[config.mk]
export PLATFORM = asap7
export DESIGN_NAME = alarm_day
export DESIGN_NICKNAME = d
export VERILOG_FILES = /design/src/rtl/alarm_day_pkg.sv /design/src/rtl/alarm_day_gate.sv /design/src/rtl/alarm_day.sv
export SDC_FILE = /design/constraint.sdc
export NUM_CORES = 1
export LEC_CHECK = 0
export ABC_CLOCK_PERIOD_IN_PS = 130
export BUFFER_PORTS_ARGS = -buffer_cell BUFx2_ASAP7_75t_R
export CAP_MARGIN = 20
export CORE_AREA = 2.5 2.5 6.6 6.8
export CORNER = BC
export CTS_CLUSTER_DIAMETER = 15
export DETAILED_ROUTE_END_ITERATION = 7
export DIE_AREA = 0 0 9.1 9.3
export SLEW_MARGIN = 10
export SYNTH_ARGS = -nofsm -noshare
export SYNTH_HDL_FRONTEND = slang
export SYNTH_SLANG_ARGS = --single-unit
[constraint.sdc]
# times in ps, capacitances in fF
create_clock -name clk -period 130 [get_ports clk]
set_clock_uncertainty 5 [all_clocks]
set_input_delay 39 -clock clk [delete_from_list [all_inputs] [get_ports clk]]
set_output_delay 39 -clock clk [all_outputs]
set_load 1 [all_outputs]
[src/rtl/alarm_day_pkg.sv]
// Shared types, day encodings and the reference workday decode for the
// day-of-week alarm block.
package alarm_day_pkg;

  localparam int DAY_W = 3;

  typedef logic [DAY_W-1:0] day_t;

  localparam day_t DAY_SUN = 3'd0;
  localparam day_t DAY_MON = 3'd1;
  localparam day_t DAY_TUE = 3'd2;
  localparam day_t DAY_WED = 3'd3;
  localparam day_t DAY_THU = 3'd4;
  localparam day_t DAY_FRI = 3'd5;
  localparam day_t DAY_SAT = 3'd6;
  localparam day_t DAY_HOL = 3'd7;

  // Behavioural reference: Monday..Friday are working days.
  function automatic logic is_workday(day_t d);
    logic r;
    case (d)
      DAY_SUN: r = 1'b0;
      DAY_MON: r = 1'b1;
      DAY_TUE: r = 1'b1;
      DAY_WED: r = 1'b1;
      DAY_THU: r = 1'b1;
      DAY_FRI: r = 1'b1;
      DAY_SAT: r = 1'b0;
      DAY_HOL: r = 1'b0;
      default: r = 1'b0;
    endcase
    return r;
  endfunction

endpackage

[src/rtl/alarm_day_gate.sv]
// Gate-level workday decoder: alarm_raw = (~d2 & (d1 | d0)) | (d2 & ~d1).
// Kept primitive-only so it stays an independent cross-check of the case decode.
module alarm_decode_gate (
  input  logic d2,
  input  logic d1,
  input  logic d0,
  output logic alarm_raw
);

  logic n_d2;
  logic n_d1;
  logic d1_or_d0;
  logic low_half;
  logic high_half;

  not u_n_d2  (n_d2, d2);
  not u_n_d1  (n_d1, d1);
  or  u_or10  (d1_or_d0, d1, d0);
  and u_low   (low_half, n_d2, d1_or_d0);
  and u_high  (high_half, d2, n_d1);
  or  u_out   (alarm_raw, low_half, high_half);

endmodule

[src/rtl/alarm_day.sv]
// Day-of-week register with registered weekday alarm and a sticky flag that
// trips whenever the gate-level and behavioural decoders disagree.
module alarm_day
  import alarm_day_pkg::*;
#(
  parameter day_t RESET_DAY = DAY_SUN
) (
  input  logic       clk,
  input  logic       rst_n,
  input  logic       alarm_en,
  input  logic       day_adv,
  input  logic       day_load,
  input  logic [2:0] day_load_val,
  output logic [2:0] day,
  output logic       alarm,
  output logic       dec_mismatch
);

  day_t day_q, day_d;
  logic alarm_q, alarm_d;
  logic mismatch_q, mismatch_d;
  logic struct_raw;
  logic behav_raw;

  // Both decoders look at the next day so alarm lines up with day, no lag.
  alarm_decode_gate u_dec_gate (
    .d2        (day_d[2]),
    .d1        (day_d[1]),
    .d0        (day_d[0]),
    .alarm_raw (struct_raw)
  );

  assign behav_raw = is_workday(day_d);

  always_comb begin
    // NOTE: every always_comb output gets a default first so no path can infer a latch.
    day_d = day_q;
    if (day_load) begin
      day_d = day_load_val;
    end else if (day_adv) begin
      day_d = day_q + day_t'(1);
    end
    alarm_d    = alarm_en & behav_raw;
    mismatch_d = mismatch_q | (struct_raw != behav_raw);
  end

  // NOTE: sequential state uses non-blocking assignments so all registers update together.
  always_ff @(posedge clk or negedge rst_n) begin
    if (!rst_n) begin
      day_q      <= RESET_DAY;
      alarm_q    <= 1'b0;
      mismatch_q <= 1'b0;
    end else begin
      day_q      <= day_d;
      alarm_q    <= alarm_d;
      mismatch_q <= mismatch_d;
    end
  end

  assign day          = day_q;
  assign alarm        = alarm_q;
  assign dec_mismatch = mismatch_q;

endmodule

After elaboration in Yosys (flattened, before gate mapping)
Memories as Yosys holds them, arrays and structs flattened.
Index checks and enable logic that the tools add are counted.
{"block": "op_classes", "addsub": 1, "n_eq_ne": 1, "muxes": 2, "bitwise": 8}
{"op": "$mux W3", "count": 2}
{"op": "$add A3 B1 Y3 const B", "count": 1}
{"op": "$and A1 B1 Y1", "count": 3}
{"op": "$or A1 B1 Y1", "count": 3}
{"op": "$not A1 Y1", "count": 2}
{"op": "$ne A1 B1 Y1", "count": 1}
{"block": "word_totals", "reg_bits": 5, "rom_bits": 8, "out_inout_bits": 5, "wordCells": 16, "memories": 1}
{"name": "(name not given)", "words": 8, "width": 1, "rd": 1, "rd_ports_with_merged_regs": 0, "write_ports": 0, "line": "alarm_day_pkg.sv:21", "source": "case (d)"}

Depth between registers and ports, before layout
{"block": "depth", "ltp_word": 8, "depth_mapped": 4}

Cells and area by module
Synthesis repeated with hierarchy kept, for this count alone.
{"block": "unflattened", "hier_cells": 46, "hier_area_um2": 5.876}
{"module": "alarm_day", "instances": 1, "cells_per_inst": 43, "area_each_um2": 5.555, "seq_area_each_um2": 1.895}
{"module": "alarm_decode_gate", "instances": 1, "cells_per_inst": 3, "area_each_um2": 0.321, "seq_area_each_um2": 0.000}

Worst setup path after synthesis
No wires, ideal clock.
{"block": "synth_path", "kind": "register -> register", "start": "reg day_q[0] (netlist: day[0])", "end": "reg alarm_q (netlist: alarm)", "arrival_ps": 130.8, "slack_ps": -20.5, "stages_incl_launch_ff": 5, "n_path_buf": 0, "path_cell_list": "DFFASRHQNx1 -> INVx1 -> AND3x1 -> OA31x2 -> OA31x2"}
{"block": "synth_between", "elab_chain_len": 5}
{"item": "start, declared", "line": "alarm_day.sv:19", "source": "day_t day_q, day_d;"}
{"item": "start signal, assigned", "line": "alarm_day.sv:54", "source": "day_q <= day_d;"}
{"item": "$add A3 B1 Y3", "line": "alarm_day.sv:41", "source": "day_d = day_q + day_t'(1);"}
{"item": "$mux W3 *", "line": "alarm_day.sv:40", "source": "end else if (day_adv) begin"}
{"item": "$mux W3 *", "line": "alarm_day.sv:38", "source": "if (day_load) begin"}
{"item": "$mem_v2 Z8 W1 *"}
{"item": "$and A1 B1 Y1 *", "line": "alarm_day.sv:43", "source": "alarm_d = alarm_en & behav_raw;"}
{"item": "net alarm_d", "line": "alarm_day.sv:20", "source": "logic alarm_q, alarm_d;"}
{"item": "end signal, assigned", "line": "alarm_day.sv:55", "source": "alarm_q <= alarm_d;"}
{"item": "end, declared", "line": "alarm_day.sv:20"}
Mark *: on every way through the listed nets, which the timed path passes. The rest lies on a longest branch.

Final worst setup path
{"block": "layout_path", "start": "reg day_q[0] (netlist: day[0])", "end": "out day[0]"}
{"item": "end, declared", "line": "alarm_day.sv:14", "source": "output logic [2:0] day,"}
No word-level cell between the ends.

==> metrics.txt <==
status finished with violations; failing checks negative setup slack; drt via density just over 4; RePlAce Congestion about 0.43; PnR worst setup slack -18.9 ps; #FFs+latches synth 4; CP Class reg -> out; Min-Delay Path Class in -> async; Synth area leaders DFFASRHQNx1 37%, OA31x2 11%, INVx1 7.4%; RSZ-0062 raised after global routing true; Starting Density 0.252; clock slew at reported path FFs 7 ps; WL/cell roughly 1.1 µm; mean post-synth cell area approximately 0.13 µm²; DP Area about 6.8 µm²; clk root buf BUFx2; Syn. warnings 1; Longest Clk Path Bufs 2; crit start category flip-flop; final setup violation count 5; htree depth 1; DR vias between 300 and 400; CTS tree done; Syn Inst Count 31; maximum vdd drop about 4.8 mV; largest net degree at the start of global routing 5; Cell Pwr Density around 23,000 nW/µm²; IO buf count 11; Leak roughly 0.0037 µW; Hold Vio Cnt, Final 0; GRT Util Overall 0.0157; hold buffer count at cts 0; crit-path cells INVx1 > BUFx3 > BUFx3; post-synth cell types 20; crit path DAT 105 ps; GR peak layer M2; Congestion Overflow GR 0; post-synthesis sequential area ratio 0.367; Layout Area Growth over Synthesis 79.5%; insertion delay to the later sink of the worst-skew pair 25 ps; register area approximately 1.5 µm²; Final Instance Area 7.41 µm²; DR iter-0 viols 6; post-layout util 0.452; critical path fanouts, max 2; Setup TNS -65.5 ps; M3 Usage GRT 0.0240; fill cell count 104; drt total wl roughly 99 µm; fin. max-slew vios 0; GR M4 Demand/Resource 0.0169; worst-margin pin slew approximately 26 ps; mapped cell area approximately 4.1 µm²; Largest stage delay, worst path ~42 ps; Max Fclk 6.71 GHz; num rows 15; die area between 80 and 90 µm²; vias in the first global route 366; fin crit share 1.15; Nets 70; kind of cell adding the most delay to the critical path flip-flops; Worst EP required between 80 and 90 ps; chip height slightly above 9 µm; post-route antenna net violation count 0; first-pass GRT wire length ~150 µm; core footprint 16.4 µm²; Slew Limit Headroom 0.919; share of layout cells above drive strength 1 0.633; crit end category output port; HPWL Detailed between 90 and 100 µm; CP max-delay cell DFFASRHQNx1; Remaining DRCs 0; drt pass-1 iters 3; Synth top area share 0.367; CTS sink count 4; min Tclk post-route between 100 and 150 ps; M2 Use GR 0.0264; ant diodes 0; total CTS buffers 3; I/O Pins 13; WP buf/inv 3; area of the multi-input gates 2.06 µm²; Worst path most repeated cell BUFx3; max_cap viols 0; Yosys top cell by area DFFASRHQNx1; die width 9.10 µm
==> cells in the mapped netlist, drive strengths merged <==
master and count:
OR4 1, AND2 1, NAND2 1, AND3 2, NOR2 1, BUF 1
OA31 2, OA221 1, AND4 1, DFFASRHQN 4, AOI211 1, AO21 1
TIELO 1, INV 8, OA21 1, XNOR2 1, OA211 1, TIEHI 1
OR2 1
==> power breakdown <==
group          internal, µW  switching (µW)  leakage (µW)
clock network          30.3            18.1      0.000130
logic                  47.1            29.6       0.00305
registers              45.9            2.97      0.000474
==> cell families (layout without fill, tap and decap cells) <==
kind of cell    after synthesis  in the layout  share of synthesized area
flops                         4              4                      0.367
other cells                   2              5                     0.0212
buf+inv                       9             35                      0.113
xor+xnor                      1              1                     0.0389
simple gates                  8              8                      0.180
compound gates                7              7                      0.279
==> cell type report <==
cell class / instances / area share
repair buffers: 24 / 0.285
tie cells: 5 / 0.0295
multi-input cells: 16 / 0.278
clock buffers: 3 / 0.0295
flip-flops and latches: 4 / 0.205
well taps: 30 / 0.118
inverters: 8 / 0.0551
==> metal layers <==
| layer | routed length [µm] | vias to the layer above | share of wire |
|---|---|---|---|
| M4 | 11 | 10 | 0.11 |
| M5 | 13 | 0 | 0.13 |
| M1 | - | 154 | - |
| M3 | 40 | 22 | 0.40 |
| M7 | 0 | - | 0 |
| M6 | 0 | 0 | 0 |
| M2 | 33 | 181 | 0.33 |
==> worst paths after layout <==
kind                            startpoint     end  slack, ps  cells past startpoint
hold / removal                       rst_n   alarm          3                      1
hold reg to reg                     day[1]  day[2]         70                      3
setup reg to reg                    day[1]   alarm        -11                      4
min in group clk           day_load_val[0]  day[0]         37                      3
max in group asynchronous            rst_n  day[1]        106                      1
setup / recovery                    day[0]  day[0]        -19                      3
==> through the flow <==
step / setup WS, ps / power [µW] / instances / hold slack, ps
finish: -18.9 / 174 / 90 / 2.86
global route: -23.1 / 181 / 90 / 1.93
CTS: -19.5 / 173 / 90 / 2.45
detailed placement: -21.0 / 115 / 84 / 31.7
global placement: -20.0 / 115 / 84 / 31.8
floorplan: -17.8 / 83.0 / 34 / 17.1
==> placed cells by master, fill, tap and decap left out, drive strengths merged, types with 2 or more instances in the layout <==
master,netlist,routed
BUF,1,27
INV,8,8
DFFASRHQN,4,4
TIEHI,1,4
AND3,2,2
OA31,2,2
==> worst reg2reg max path, stage delays in order (launching register included) <==
cell	delay (ps)
DFFASRHQNx1	41
BUFx3	17
OA211x2	26
AOI211x1	15
OA31x2	23
==> state kept, by name (all words and copies together) (netlist names) <==
| register | cells |
|---|---|
| alarm | 1 |
| day | 3 |
==> timing repair <==
| action | CTS | global route |
|---|---|---|
| gates resized for setup | 4 | 2 |
| pin swaps | 2 | 0 |
| endpoints found under the setup margin | 4 | 6 |
| setup buffers | 3 | 0 |
No activity file was read; power rests on OpenSTA's default activity.
